**src/rtl/hub75_row_scanner_pkg.sv**
```systemverilog
// hub75_pkg: shared state encoding and width helpers for the HUB75 row scanner.
`default_nettype none

package hub75_pkg;

  typedef enum logic [1:0] {
    IDLE  = 2'd0,
    SHIFT = 2'd1,
    BLANK = 2'd2,
    LATCH = 2'd3
  } state_e;

  localparam int PIXELS_PER_ROW_DEF = 64;
  localparam int COL_W = $clog2(PIXELS_PER_ROW_DEF);

  // Counter width that stays at least one bit for terminal counts of 1.
  function automatic int cnt_width(input int n);
    return (n > 1) ? $clog2(n) : 1;
  endfunction

endpackage

`default_nettype wire

```
**src/rtl/hub75_row_scanner_edge.sv**
```systemverilog
// rising_edge_detect: one-cycle pulse on each rising edge of the divided clock.
`default_nettype none

module rising_edge_detect (
  input  logic clk_in,
  input  logic reset,
  input  logic sig_i,
  output logic rise_o
);

  logic tick_q;

  always_ff @(posedge clk_in or negedge reset) begin
    if (!reset) tick_q <= 1'b0;
    else        tick_q <= sig_i;
  end

  assign rise_o = sig_i & ~tick_q;

endmodule

`default_nettype wire

```
**src/rtl/hub75_row_scanner.sv**
```systemverilog
// hub75_row_scanner: sequences column shift, blanking, latch and row advance
// for one HUB75 panel row per pass, paced by the divided pixel-rate tick.
`default_nettype none

module hub75_row_scanner
  import hub75_pkg::*;
#(
  parameter int PIXELS_PER_ROW = 64,
  parameter int ROW_ADDR_WIDTH = 5,
  parameter int BLANK_TICKS    = 4
) (
  input  logic                              clk_in,
  input  logic                              reset,
  input  logic                              tick_src,
  input  logic                              enable,
  output logic [$clog2(PIXELS_PER_ROW)-1:0] pixel_col,
  output logic [ROW_ADDR_WIDTH-1:0]         row_addr,
  output logic                              pixel_clk,
  output logic                              latch,
  output logic                              oe_n,
  output logic                              row_done
);

  localparam int CW = $clog2(PIXELS_PER_ROW);
  localparam int BW = cnt_width(BLANK_TICKS);
  localparam logic [CW-1:0] COL_LAST   = CW'(PIXELS_PER_ROW - 1);
  localparam logic [BW-1:0] BLANK_LAST = BW'(BLANK_TICKS - 1);

  logic tick;

  rising_edge_detect u_edge (
    .clk_in (clk_in),
    .reset  (reset),
    .sig_i  (tick_src),
    .rise_o (tick)
  );

  state_e                    state_q, state_d;
  logic [CW-1:0]             col_q, col_d;
  logic [ROW_ADDR_WIDTH-1:0] row_q, row_d;
  logic [BW-1:0]             blank_q, blank_d;
  logic                      pclk_q, pclk_d;
  logic                      latch_q, latch_d;
  logic                      oe_n_q, oe_n_d;
  logic                      shown_q, shown_d;
  logic                      done_q, done_d;

  always_ff @(posedge clk_in or negedge reset) begin
    if (!reset) begin
      state_q <= IDLE;
      col_q   <= '0;
      row_q   <= '0;
      blank_q <= '0;
      pclk_q  <= 1'b0;
      latch_q <= 1'b0;
      oe_n_q  <= 1'b1;
      shown_q <= 1'b0;
      done_q  <= 1'b0;
    end else begin
      state_q <= state_d;
      col_q   <= col_d;
      row_q   <= row_d;
      blank_q <= blank_d;
      pclk_q  <= pclk_d;
      latch_q <= latch_d;
      oe_n_q  <= oe_n_d;
      shown_q <= shown_d;
      done_q  <= done_d;
    end
  end

  always_comb begin
    state_d = state_q;
    col_d   = col_q;
    row_d   = row_q;
    blank_d = blank_q;
    pclk_d  = pclk_q;
    latch_d = latch_q;
    oe_n_d  = oe_n_q;
    shown_d = shown_q;
    done_d  = 1'b0;
    if (tick) begin
      case (state_q)
        IDLE: begin
          oe_n_d = 1'b1;
          pclk_d = 1'b0;
          if (enable) begin
            state_d = SHIFT;
            col_d   = '0;
          end
        end
        SHIFT: begin
          pclk_d = ~pclk_q;
          // The falling edge after the last column's rise ends the shift phase.
          if (pclk_q) begin
            if (col_q == COL_LAST) begin
              state_d = BLANK;
              oe_n_d  = 1'b1;
              blank_d = '0;
            end else begin
              col_d = col_q + 1'b1;
            end
          end
        end
        BLANK: begin
          if (blank_q == BLANK_LAST) begin
            state_d = LATCH;
            latch_d = 1'b1;
            blank_d = '0;
          end else begin
            blank_d = blank_q + 1'b1;
          end
        end
        LATCH: begin
          latch_d = 1'b0;
          row_d   = row_q + 1'b1;
          done_d  = 1'b1;
          col_d   = '0;
          if (enable) begin
            state_d = SHIFT;
            oe_n_d  = 1'b0;
            shown_d = 1'b1;
          end else begin
            state_d = IDLE;
            oe_n_d  = 1'b1;
            shown_d = 1'b0;
          end
        end
        default: state_d = IDLE;
      endcase
    end
  end

  assign pixel_col = col_q;
  assign row_addr  = row_q;
  assign pixel_clk = pclk_q;
  assign latch     = latch_q;
  assign oe_n      = oe_n_q;
  assign row_done  = done_q;

endmodule

`default_nettype wire

```
**config.mk**
```make
export PLATFORM = ihp-sg13g2
export DESIGN_NAME = hub75_row_scanner
export DESIGN_NICKNAME = d
export VERILOG_FILES = /design/src/rtl/hub75_row_scanner_pkg.sv /design/src/rtl/hub75_row_scanner_edge.sv /design/src/rtl/hub75_row_scanner.sv
export SDC_FILE = /design/constraint.sdc
export NUM_CORES = 1
export LEC_CHECK = 0
export ABC_AREA = 1
export BUFFER_PORTS_ARGS = -buffer_cell sg13g2_buf_2
export CORE_AREA = 20 20 83 86
export DETAILED_ROUTE_END_ITERATION = 6
export DIE_AREA = 0 0 103 106
export HOLD_SLACK_MARGIN = 0.12
export MAX_ROUTING_LAYER = Metal4
export PLACE_DENSITY_LB_ADDON = 0.1
export SYNTH_ARGS = -nofsm -noshare
export SYNTH_HDL_FRONTEND = slang
export SYNTH_SLANG_ARGS = --single-unit
```
**constraint.sdc**
```tcl
create_clock -name clk_in -period 2.4 [get_ports clk_in]
set_input_delay 0.48 -clock clk_in [delete_from_list [all_inputs] [get_ports clk_in]]
set_output_delay 0.48 -clock clk_in [all_outputs]
set_load 0.05 [all_outputs]
```
# Yosys cells after proc, flatten, opt, wreduce, memory -nomap -nowiden
# Cells that the tools add are included.
# op_classes
n_addsub	3
n_eq_ne	10
muxes	23
bitwise	3
reduce_logical	12
# op_table
operator	n
2-to-1 mux 6 bit	3
one-hot mux 6 bit (3 select lines)	1
2-to-1 mux 2 bit	7
inequality test 2 bit, second input constant	5
AND reduction 5 bit	2
one-hot mux 2 bit (4 select lines)	1
AND reduction 4 bit	2
2-to-1 mux 1 bit	7
adder 6 x 1 -> 6 bit, second input constant	1
equality test 2 bit, second input constant	3
equality test 6 bit, second input constant	1
nonzero test 2 bit	3
adder 5 x 1 -> 5 bit, second input constant	1
one-hot mux 1 bit (2 select lines)	2
one-hot mux 2 bit (2 select lines)	1
AND reduction 2 bit	2
one-hot mux 1 bit (3 select lines)	1
AND reduction 3 bit	1
nonzero test 3 bit	1
adder 2 x 1 -> 2 bit, second input constant	1
equality test 2 x 1 -> 1 bit, second input constant	1
logical NOT 2 bit	1
NOT 1 bit	2
bitwise AND 1 bit	1
# totals
reg_bits	20
input_bits	4
output_inout_bits	15
elab_cells	60

# Depth between registers and ports, before layout
# Gate-level depths: netlist of run 1.
# depth
ltp_word	4
mapped_depth	8
depth_no_buf	8

# Modules after synthesis
# From an unflattened synthesis of run 1, not the netlist that was laid out.
# unflattened
cells_unflattened	110
area_unflattened_um2	1765.4
# modules_own_cells
mod	n_inst	cells_per_inst	area_each_um2	seq_area_each_um2
hub75_row_scanner	1	107	1698.3	930.8
rising_edge_detect	1	3	67.1	49.0

# Worst setup path before layout of run 1
# OpenSTA, ideal clock, no wires.
# synth_path
kind	input port to flip-flop
startpoint	input tick_src
endpoint	register col_q[4], in the netlist pixel_col[4]
setup_time_ns	0.120
arrival_ns	1.101
required_time_ns	2.280
slack_ns	1.179
stages	7
path_buffers	0
path_cell_list	nand2b_2 > inv_1 > nand3_1 > nor2_2 > nand3_1 > nand2_1 > nand2_1
# synth_via
elab_chain_cells	2
# synth_rtl
element	line	source
from (decl)	hub75_row_scanner.sv:14	input logic tick_src,
bitwise AND 1 bit	hub75_row_scanner_edge.sv:18	assign rise_o = sig_i & ~tick_q;
AND reduction 5 bit (no source line)	n/a	
to (signal assigned)	hub75_row_scanner.sv:61	col_q <= col_d;
to (decl)	hub75_row_scanner.sv:39	logic [CW-1:0] col_q, col_d;
# No other way between the ends.
# A chain may end at the register's enable or synchronous reset.

# Worst setup path after layout of run 1
# layout_path
startpoint	input tick_src
endpoint	register col_q[5], in the netlist pixel_col[5]
# The elaborated chain is that of the path after synthesis.

==> impl_results.md, run 1 <==
* Arr. time, crit path at 1.33 ns
* Hold Crit Class: flip-flop to flip-flop
* Rel. slew slack at 88.7%
* Startpoint Class: input pin
* Gr usage total at 5.74%
* Placed Cells at 137
* Crit path capture: pixel_col[5]$_DFFE_PN0P_
* Highest Clock Rate at 0.795 GHz
* Worst Clk Skew at 0.00411 ns
* Initial Util at 47.5%
* Final Cycle Share at 52.4%
* Final Hold Violating Endpoints at 0
* Sum Neg Setup Slack at 0 ns
* Drt initial violations at 39
* Post-Route WL at 2850 µm
* Worst path required time at 2.47 ns
* Max FO, Critical Path at 7
* Die height at about 110 µm
* Longest Clk Path Bufs at 2
* Worst R2R Start: pixel_col[0]$_DFFE_PN0P_
* Vias at a little over 800
* Die X at 103 µm
* First-pass GRT wire length at 4850 µm
* CTS sink cnt at 20
* Total Power at 1120 µW
* Clock buffer count from CTS at 5
* Leakage at between 0.1 and 0.15 µW
* Yosys Warn Count at 1
* Placed instance area at 1980 µm²
* WL/cell at 20.0 µm
* Register-to-register path setup slack at 1.19 ns
* Worst-path clk slew at around 0.06 ns
* Number of global-route vias before repair at 849
* Worst VDD drop at 8.12 mV
* Fin. max-slew vios at 0
* Setup bufs post-CTS at 0
* Pwr dens at between 500 and 600 nW/µm²
* CP Class: input pin to flip-flop
* Boundary pin count at 19
* Crit end category: flip-flop
* FF-to-FF End: pixel_col[5]$_DFFE_PN0P_
* Wire length on Metal3 at 1310 µm
* # port buffers at 18
* Critical Path Start: tick_src
* Commonest non-fill, non-tap cell in the layout: nand2_1
* Largest net degree at the start of global routing at 9
* Ant. Diodes at 0
* Worst r2r path cells at 6
* Unrepaired setup endpoints after global routing: false
* Hold-fix buffers, CTS at 0
* Antenna violations before repair at 0
* Core Region at 3770 µm²
* Status: finished, final reports clean
* DR pass1 iterations at 4
* Global route total overflow at 0
* Clk Latency, worst-skew pair at 0.18 ns
* Wire length on Metal2 at 1500 µm
* Setup-failing EPs final at 0
* Mapped Cells at approximately 120
* Max-fanout violation count at 0
* Full die area at 10900 µm²
* CTS H-tree lvls at 2
* Worst Tran Pin Value at 0.282 ns
* Tap cells at 0
* Final Cell Area at approximately 2000 µm²
* Placer Congestion at 0.601
* Fin cells at 142
* DR DRC count at 0
* Fill count at 232
* Register bit total from synthesis at 20
* Most frequent cells in the layout: nand2_1 (28), buf_2 (23), dfrbpq_1 (20)
* Vias per cell at between 5 and 6
* Synth-to-Final Area Change at 12.9%
* Cells resized by post-CTS repair at 0
* Max_cap viols at 0
* Library cells used by synthesis at 19
* Antenna viol nets, final at 0
* Synth Cell Area at between 1500 and 2000 µm²
* Post-DP HPWL at 2270 µm
* Syn nets at 120
* Seq/Total Area, Yosys at around 55%
* Share of cells above drive strength 1 at 21.8%
* Crit path time final at 1.26 ns
* Clk root buf: buf_2
* Syn_area_per_cell at 15.5 µm²
* Metal4 wire length at ~37 µm
* CTS tree: done
* Final net count at 148
* Row count at 16
[kinds of logic (layout without fill, tap and decap cells)]
kind of cell | count (synthesis) | in the layout | synth area share, %
and+or+nand+nor | 69 | 69 | 33.1
DFF | 20 | 20 | 54.7
buffers and inverters | 14 | 40 | 4.35
AOI/OAI and AO/OA | 9 | 9 | 4.65
xor gates and xnor gates | 4 | 4 | 3.24
[critical path, stage by stage]
cell and delay (ns):
buf_2 0.06, nand2b_2 0.07, inv_1 0.07, nand3_1 0.11
nor2_2 0.15, nand3_1 0.25, nand2_1 0.08, nand2_1 0.06
[flip-flops by register name (all words and copies together) (netlist names)]
| register | cells |
|---|---|
| pixel_clk | 1 |
| u_edge.tick_q | 1 |
| row_done | 1 |
| pixel_col | 6 |
| blank_q | 2 |
| row_addr | 5 |
| oe_n | 1 |
| latch | 1 |
| state_q | 2 |
[power by group]
group / total [µW] / internal, µW / switching, µW
clock network: 105 / 41.4 / 63.2
registers: 646 / 590 / 55.6
logic: 373 / 114 / 258
[area by class of cell]
type                       count  area [µm²]  share of cell area (%)
sequential                    20         980                    48.4
multi-input combinational     82         735                    36.3
clock buffer                   5        45.4                    2.24
timing repair buffer          21         185                    9.15
inverter                      14        78.0                    3.86
[layer usage]
metal   global-route usage, %  up-vias  share of wire [%]
Metal1                      -      445                  -
Metal5                      -        -                  0
Metal3                   6.52        7                 46
Metal4                      0        0                1.3
Metal2                   10.4      354                 53
[how the worst min path moves through the flow]
stage | startpoint | endpoint | slack [ns] | cells past startpoint
after CTS | row_addr[4]$_DFFE_PN0P_ | row_addr[4]$_DFFE_PN0P_ | 0.29 | 1
final | row_addr[4]$_DFFE_PN0P_ | row_addr[4]$_DFFE_PN0P_ | 0.28 | 1
after floorplan | oe_n$_DFFE_PN1P_ | oe_n$_DFFE_PN1P_ | 0.27 | 2
after global placement | row_addr[4]$_DFFE_PN0P_ | row_addr[4]$_DFFE_PN0P_ | 0.27 | 1
after detailed placement | row_addr[4]$_DFFE_PN0P_ | row_addr[4]$_DFFE_PN0P_ | 0.27 | 1
after global routing | row_addr[4]$_DFFE_PN0P_ | row_addr[4]$_DFFE_PN0P_ | 0.30 | 1
[per-stage QoR]
step                util, %  setup slack (ns)  hold slack, ns
floorplan                 -              1.18           0.265
global placement       52.4             0.946           0.272
detailed placement     52.4             0.947           0.271
CTS                    53.6              1.15           0.286
global route           53.6              1.01           0.298
finish                 53.6              1.14           0.282
[cell usage after synthesis]
| master | number | share of area [%] |
|---|---|---|
| a21oi_1 | 4 | 2.0 |
| a22oi_1 | 1 | 0.61 |
| dfrbpq_1 | 20 | 55 |
| inv_1 | 13 | 3.9 |
| inv_2 | 1 | 0.40 |
| nand2_1 | 28 | 11 |
| nand2_2 | 2 | 1.2 |
| nand2b_1 | 1 | 0.51 |
| nand2b_2 | 1 | 0.81 |
| nand3_1 | 7 | 3.5 |
| nand4_1 | 5 | 3.0 |
| nor2_1 | 10 | 4.0 |
| nor2_2 | 2 | 1.2 |
| nor2b_1 | 7 | 3.5 |
| nor3_1 | 4 | 2.0 |
| nor3_2 | 2 | 1.8 |
| o21ai_1 | 4 | 2.0 |
| xnor2_1 | 2 | 1.6 |
| xor2_1 | 2 | 1.6 |
(Power assumes the default switching activity.)
==> run 2, diff against run 1 <==
Clock period 2.4 ns to 1.15 ns, I/O delays scaled along.
==> run 2 against run 1 <==
Compared with the run above: via count is 0.37% higher; count of clock-buffer cells in the layout up 3; wire length grew 7.1%; worst hold slack worse by 0.022 ns; utilization increased by 2.7 points; largest cell class unchanged; cell count up 7.7%; global-route usage increased by 0.20 points; critical path type is now flip-flop to flip-flop; die area unchanged; critical path depth decreased by 1; clock skew is 0.0058 ns higher; worst setup slack got worse by 1.1 ns; flip-flop and latch count unchanged.
==> impl_results.md, run 2 (synthesis gave the netlist of run 1 again) <==
* Status: finished, final reports clean (unchanged)
* Final Cycle Share at 92.1%
* Placed instance area at 2030 µm² (was 1980 µm²)
* Global-route layer with the greatest usage: Metal2 (unchanged)
* Worst Tran Pin Value at 0.214 ns (was 0.282 ns)
* Highest Clock Rate at between 0.9 and 1 GHz
* Ant. Diodes at 0 (unchanged)
* Startpoint Class: flip-flop (was input pin)
* Final Cell Area at 2130 µm² (was 2020 µm²)
* Number of global-route vias before repair at 853 (was 849)
* Crit-path cells: inv_1 -> nor3_2 -> nand4_1 -> nand3_1 -> buf_4 -> nand2_1 -> nand2_1 (was buf_2 -> nand2b_2 -> inv_1 -> nand3_1 -> nor2_2 -> nand3_1 -> nand2_1 -> nand2_1)
* Row count at 16 (unchanged)
* Setup-failing EPs final at 0 (unchanged)
* Crit path time final at approximately 1.1 ns
* Slowest Stage Delay on Critical Path at 0.21 ns (was 0.25 ns)
* Final net count at 156 (was 148)
* Drt initial violations at 53 (was 39)
* Worst R2R Start: pixel_col[2]$_DFFE_PN0P_ (was pixel_col[0]$_DFFE_PN0P_)
* Max_cap viols at 0 (unchanged)
* Worst path required time at 1.24 ns (was 2.47 ns)
* Net Sw Frac at 33.7% (was 33.6%)
* Leakage at 0.112 µW (was 0.115 µW)
* Clock buffer count from CTS at 5 (unchanged)
* Worst-path clk slew at 0.07 ns (was 0.06 ns)
* Core Region at 3770 µm² (unchanged)
* Most frequent cells in the layout: nand2_1 (28), buf_2 (23), dfrbpq_1 (16) (was nand2_1 (28), buf_2 (23), dfrbpq_1 (20))
* Antenna violations before repair at 0 (unchanged)
* Die height at 106 µm (unchanged)
* Clk Latency, worst-skew pair at 0.20 ns (was 0.18 ns)
* DR pass1 iterations at 4 (unchanged)
* Hold Crit Class: input pin to async pin (was flip-flop to flip-flop)
* Critical path's most frequent cell: nand2_1
* CP max stage cell: dfrbpq_2 (was nand3_1)
* Initial Util at 47.5% (unchanged)
* Unrepaired setup endpoints after global routing: true (was false)
* GRT Metal3 Usage at 6.48% (was 6.52%)
* First-pass GRT wire length at 4870 µm (was 4850 µm)
* CTS tree: done (unchanged)
* CTS sink cnt at 20 (unchanged)
* Worst Clk Skew at 0.00995 ns (was 0.00411 ns)
* Max FO, Critical Path at 4 (was 7)
* Arr. time, crit path at 1.15 ns (was 1.33 ns)
* CTS H-tree lvls at 2 (unchanged)
* Full die area at 10900 µm² (unchanged)
* GR Util Metal2 at 11.1% (was 10.4%)
* Longest Clk Path Bufs at 2 (unchanged)
* Metal4 GRT Util at 0% (unchanged)
* Sw Pwr at 820 µW (was 377 µW)
* Crit end category: flip-flop (unchanged)
* Worst VDD drop at 11.4 mV (was 8.12 mV)
* Placer Congestion at 0.600 (was 0.601)
* Commonest non-fill, non-tap cell in the layout: nand2_1 (unchanged)
* Combinational share of power at 33.4% (was 33.2%)
* Critical Path Start: pixel_col[2]$_DFFE_PN0P_ (was tick_src)
* Clock Power Share at 10.9% (was 9.3%)
* Gr usage total at 5.94% (was 5.74%)
* Vias per cell at 5.29 (was 5.68)
* Clk root buf: buf_2 (unchanged)
* DR DRC count at 0 (unchanged)
* Flop pwr share at 55.7% (was 57.5%)
* Pwr dens at 1140 nW/µm² (was 555 nW/µm²)
* Post-DP HPWL at 2400 µm (was 2270 µm)
* Cell Int Power at 1610 µW (was 746 µW)
* Boundary pin count at 19 (unchanged)
* Setup WS post-layout at 0.0906 ns (was 1.14 ns)
* Largest net degree at the start of global routing at 9 (unchanged)
* Die X at 103 µm (unchanged)
* Share of cells above drive strength 1 at 23.5% (was 21.8%)
* Vias at 809 (was 806)
* Sum Neg Setup Slack at 0 ns (unchanged)
* Largest register FFs at 6 (unchanged)
* Global route total overflow at 0 (unchanged)
* Antenna viol nets, final at 0 (unchanged)
* Pre-CTS setup slack at 0.0578 ns (was 0.947 ns)
* Post-Route WL at 3050 µm (was 2850 µm)
* Synth-to-Final Area Change at 18.6% (was 12.9%)
* CP Class: flip-flop to flip-flop (was input pin to flip-flop)
* # port buffers at 18 (unchanged)
* Rel. slew slack at 91.5% (was 88.7%)
* Tap cells at 0 (unchanged)
* Max-fanout violation count at 0 (unchanged)
* Fin. max-slew vios at 0 (unchanged)
* Final Hold Violating Endpoints at 0 (unchanged)
* WL/cell at 19.9 µm (was 20.0 µm)
run 2: cell count changes in the layout (fill, tap and decap cells not counted):
cell,change
dfrbpq_1,-4
buf_1,+9
dlygate4sd3_1,+1
buf_4,+1
dfrbpq_2,+4
run 2: final cells by class:
cell class	count	area, µm²
Fill cell	215	1650
Sequential cell	20	987
Multi-Input combinational cell	82	735
Timing Repair Buffer	29	259
Inverter	14	78.0
Clock buffer	8	67.1
run 2: layer usage:
| metal | routed length [µm] | part of all wire (%) |
|---|---|---|
| Metal2 | 1640 | 54 |
| Metal3 | 1340 | 44 |
| Metal4 | 75 | 2.5 |
| Metal5 | 0 | 0 |
run 2: final timing paths:
| kind | to | depth (start not counted) | slack (ns) |
|---|---|---|---|
| hold reg to reg | row_addr[4]$_DFFE_PN0P_ | 1 | 0.29 |
| setup / recovery | pixel_col[5]$_DFFE_PN0P_ | 7 | 0.09 |
| hold / removal | latch$_DFFE_PN0P_ | 1 | 0.26 |
| max in group asynchronous | row_addr[3]$_DFFE_PN0P_ | 2 | 0.61 |
| setup reg to reg | pixel_col[5]$_DFFE_PN0P_ | 7 | 0.09 |
| min in group clk_in | row_addr[4]$_DFFE_PN0P_ | 1 | 0.29 |
run 2: worst max-delay path, delay by kind of cell (launching register included):
family	cells	cell delay, ns
flops	1	0.21
buf+inv	2	0.17
simple gates	5	0.55
run 2: repair_timing:
item | in CTS | in global routing
gates resized for setup | 0 | 1
endpoints found under the setup margin | 0 | 7
hold buffers | 0 | 1
setup buffers | 0 | 1
endpoints found under the hold margin | 0 | 1
run 2: power groups by stage:
stage,clock [µW],sequential [µW],combinational (µW)
2_1_floorplan,0,1600,328
3_3_place_gp,0,1360,798
3_5_place_dp,0,1370,810
4_1_cts,277,1350,812
5_1_grt,306,1380,876
6_report,266,1360,812
run 2: metrics by stage:
step | cells | util [%] | power [µW] | hold slack [ns]
5_1_grt | 153 | 56.3 | 2560 | 0.241
3_5_place_dp | 143 | 53.7 | 2180 | 0.272
2_1_floorplan | 116 | - | 1920 | 0.262
6_report | 153 | 56.3 | 2430 | 0.260
4_1_cts | 151 | 55.5 | 2440 | 0.128
3_3_place_gp | 143 | 53.7 | 2160 | 0.270
==> run 3, diff against run 2 <==
Settings changed: CTS_BUF_LIST set to sg13g2_buf_4 sg13g2_buf_8, CTS_CLUSTER_SIZE set to 5.
==> run 3 against run 2 <==
Compared with the run above: worst hold slack got worse by 0.12 ns; utilization increased by 0.19 points; die area unchanged; global-route usage increased by 0.081 points; largest cell class unchanged; flip-flop and latch count unchanged; fmax decreased by 1.3%; clock skew decreased by 0.0046 ns; sequential share of layout area decreased by 0.24 points; register-to-register slack about the same; combinational power about the same.
==> impl_results.md, run 3 (synthesis gave the netlist of run 1 again) <==
* Max-fanout violation count at 0 (unchanged)
* Vias at 831 (was 809)
* Tap cells at 0 (unchanged)
* Final core utilization at 56.5% (was 56.3%)
* Max_cap viols at 0 (unchanged)
* Post-Route WL at 3080 µm (was 3050 µm)
* DR top layer: Metal4 (unchanged)
* Worst VDD drop at 13.7 mV (was 11.4 mV)
* WL/cell at 20.1 µm (was 19.9 µm)
* Metal4 wire length at 113 µm (was 75 µm)
* Ant. Diodes at 0 (unchanged)
* Status: finished, final reports clean (unchanged)
* First-pass GRT wire length at 4900 µm (was 4870 µm)
* Gr usage total at 6.02% (was 5.94%)
* Worst Tran Pin Value at 0.226 ns (was 0.214 ns)
* Die X at 103 µm (unchanged)
* CTS H-tree lvls at 2 (unchanged)
* Final Cycle Share at 93.3% (was 92.1%)
* Final net count at 156 (unchanged)
* Leakage at 0.113 µW (was 0.112 µW)
* Setup WS post-layout at 0.0769 ns (was 0.0906 ns)
* Wire length on Metal3 at 1360 µm (was 1340 µm)
* Drt initial violations at 27 (was 53)
* DR DRC count at 0 (unchanged)
* Die height at 106 µm (unchanged)
* Commonest non-fill, non-tap cell in the layout: nand2_1 (unchanged)
* Largest register FFs at 6 (unchanged)
* Full die area at 10900 µm² (unchanged)
* Boundary pin count at 19 (unchanged)
* Final Hold Violating Endpoints at 0 (unchanged)
* Rel. slew slack at 91.0% (was 91.5%)
* CTS tree: done (unchanged)
* Hold Crit Class: input pin to flip-flop (was input pin to async pin)
* Worst R2R Start: pixel_col[0]$_DFFE_PN0P_ (was pixel_col[2]$_DFFE_PN0P_)
* Setup-failing EPs final at 0 (unchanged)
* Row count at 16 (unchanged)
* Share of cells above drive strength 1 at 22.9% (was 23.5%)
* Worst Clk Skew at 0.00535 ns (was 0.00995 ns)
* Post-DP HPWL at 2400 µm (unchanged)
* Startpoint Class: flip-flop (unchanged)
* Unrepaired setup endpoints after global routing: true (unchanged)
* Worst r2r path cells at 7 (unchanged)
* Core Region at 3770 µm² (unchanged)
* Crit path capture: pixel_col[1]$_DFFE_PN0P_ (was pixel_col[5]$_DFFE_PN0P_)
* Antenna viol nets, final at 0 (unchanged)
* Clk root buf: buf_4 (was buf_2)
* FF-to-FF End: pixel_col[1]$_DFFE_PN0P_ (was pixel_col[5]$_DFFE_PN0P_)
* Crit end category: flip-flop (unchanged)
* Global route total overflow at 0 (unchanged)
* Most frequent cells in the layout: nand2_1 (27), buf_2 (18), dfrbpq_1 (17) (was nand2_1 (28), buf_2 (23), dfrbpq_1 (16))
* Critical Path Start: pixel_col[0]$_DFFE_PN0P_ (was pixel_col[2]$_DFFE_PN0P_)
* DR pass1 iterations at 4 (unchanged)
* Synth-to-Final Area Change at 19.0% (was 18.6%)
* Highest Clock Rate at 0.932 GHz (was 0.944 GHz)
* Number of global-route vias before repair at 854 (was 853)
* Pwr dens at 1170 nW/µm² (was 1140 nW/µm²)
* Initial Util at 47.5% (unchanged)
* # port buffers at 18 (unchanged)
* Arr. time, crit path at 1.14 ns (was 1.15 ns)
* Placer Congestion at 0.600 (unchanged)
* CTS sink cnt at 20 (unchanged)
* Clock buffer count from CTS at 5 (unchanged)
* Worst-path clk slew at 0.04 ns (was 0.07 ns)
* Register-to-register path setup slack at 0.08 ns (was 0.09 ns)
* Vias per cell at 5.43 (was 5.29)
* Worst path required time at 1.22 ns (was 1.24 ns)
* Wire length on Metal2 at 1610 µm (was 1640 µm)
* Hold-fix buffers, CTS at 0 (unchanged)
* Pre-CTS setup slack at 0.0578 ns (unchanged)
* Clk Latency, worst-skew pair at 0.19 ns (was 0.20 ns)
* CP Class: flip-flop to flip-flop (unchanged)
* Max FO, Critical Path at 5 (was 4)
* Sum Neg Setup Slack at 0 ns (unchanged)
* Crit path time final at 1.07 ns (was 1.06 ns)
* Antenna violations before repair at 0 (unchanged)
* Largest net degree at the start of global routing at 9 (unchanged)
* Longest Clk Path Bufs at 2 (unchanged)
* Fin. max-slew vios at 0 (unchanged)
* Worst hold path depth at 1
run 3: changes by cell type in the layout (fill, tap and decap cells not counted):
| cell | change |
|---|---|
| buf_1 | -1 |
| dlygate4sd3_1 | -1 |
| inv_1 | +3 |
| nand2_2 | +1 |
| nand2_1 | -1 |
| buf_4 | +4 |
| dfrbpq_2 | -1 |
| buf_2 | -5 |
| dfrbpq_1 | +1 |
run 3: where the power goes:
group	internal (µW)	switching (µW)
registers	1240	116
logic	255	555
clock network	168	160
total	1660	831
run 3: stage by stage:
| step | hold WS [ns] | cells | power [µW] | cell area (µm²) |
|---|---|---|---|---|
| after global placement | 0.270 | 143 | 2160 | 2030 |
| after floorplan | 0.262 | 116 | 1920 | 1800 |
| after global routing | 0.125 | 153 | 2630 | 2130 |
| final | 0.139 | 153 | 2500 | 2130 |
| after detailed placement | 0.272 | 143 | 2180 | 2030 |
| after CTS | 0.134 | 151 | 2520 | 2120 |
run 3: layout make-up:
| type | count | area (µm²) |
|---|---|---|
| sequential | 20 | 985 |
| inverter | 14 | 78.0 |
| multi-input combinational | 82 | 738 |
| timing repair buffer | 29 | 243 |
| clock inverter | 3 | 16.3 |
| clock buffer | 5 | 72.6 |
| fill | 208 | 1640 |
run 3: metal layers:
metal,vias up,global-route usage (%)
Metal1,462,-
Metal2,350,10.9
Metal3,19,6.81
Metal4,0,0
Metal5,-,-
run 3: worst min-delay path by stage:
stage | startpoint | endpoint | slack, ns
final | tick_src | u_edge.tick_q$_DFF_PN0_ | 0.14
after global routing | tick_src | u_edge.tick_q$_DFF_PN0_ | 0.13
after CTS | tick_src | u_edge.tick_q$_DFF_PN0_ | 0.13
after detailed placement | row_addr[4]$_DFFE_PN0P_ | row_addr[4]$_DFFE_PN0P_ | 0.27
after global placement | row_addr[4]$_DFFE_PN0P_ | row_addr[4]$_DFFE_PN0P_ | 0.27
after floorplan | tick_src | u_edge.tick_q$_DFF_PN0_ | 0.26
run 3: worst max-delay path: stages, from the launching register on:
cell and delay, ns:
dfrbpq_2 0.21, nand2_2 0.07, nor3_2 0.13, nand4_1 0.22
nand3_1 0.12, buf_1 0.11, nand2_1 0.06, nand2_1 0.03
run 3: timing repair:
item                                    4_1_cts  5_1_grt
endpoints found under the setup margin        0        7
resized for setup                             0        1
setup buffers                                 0        2
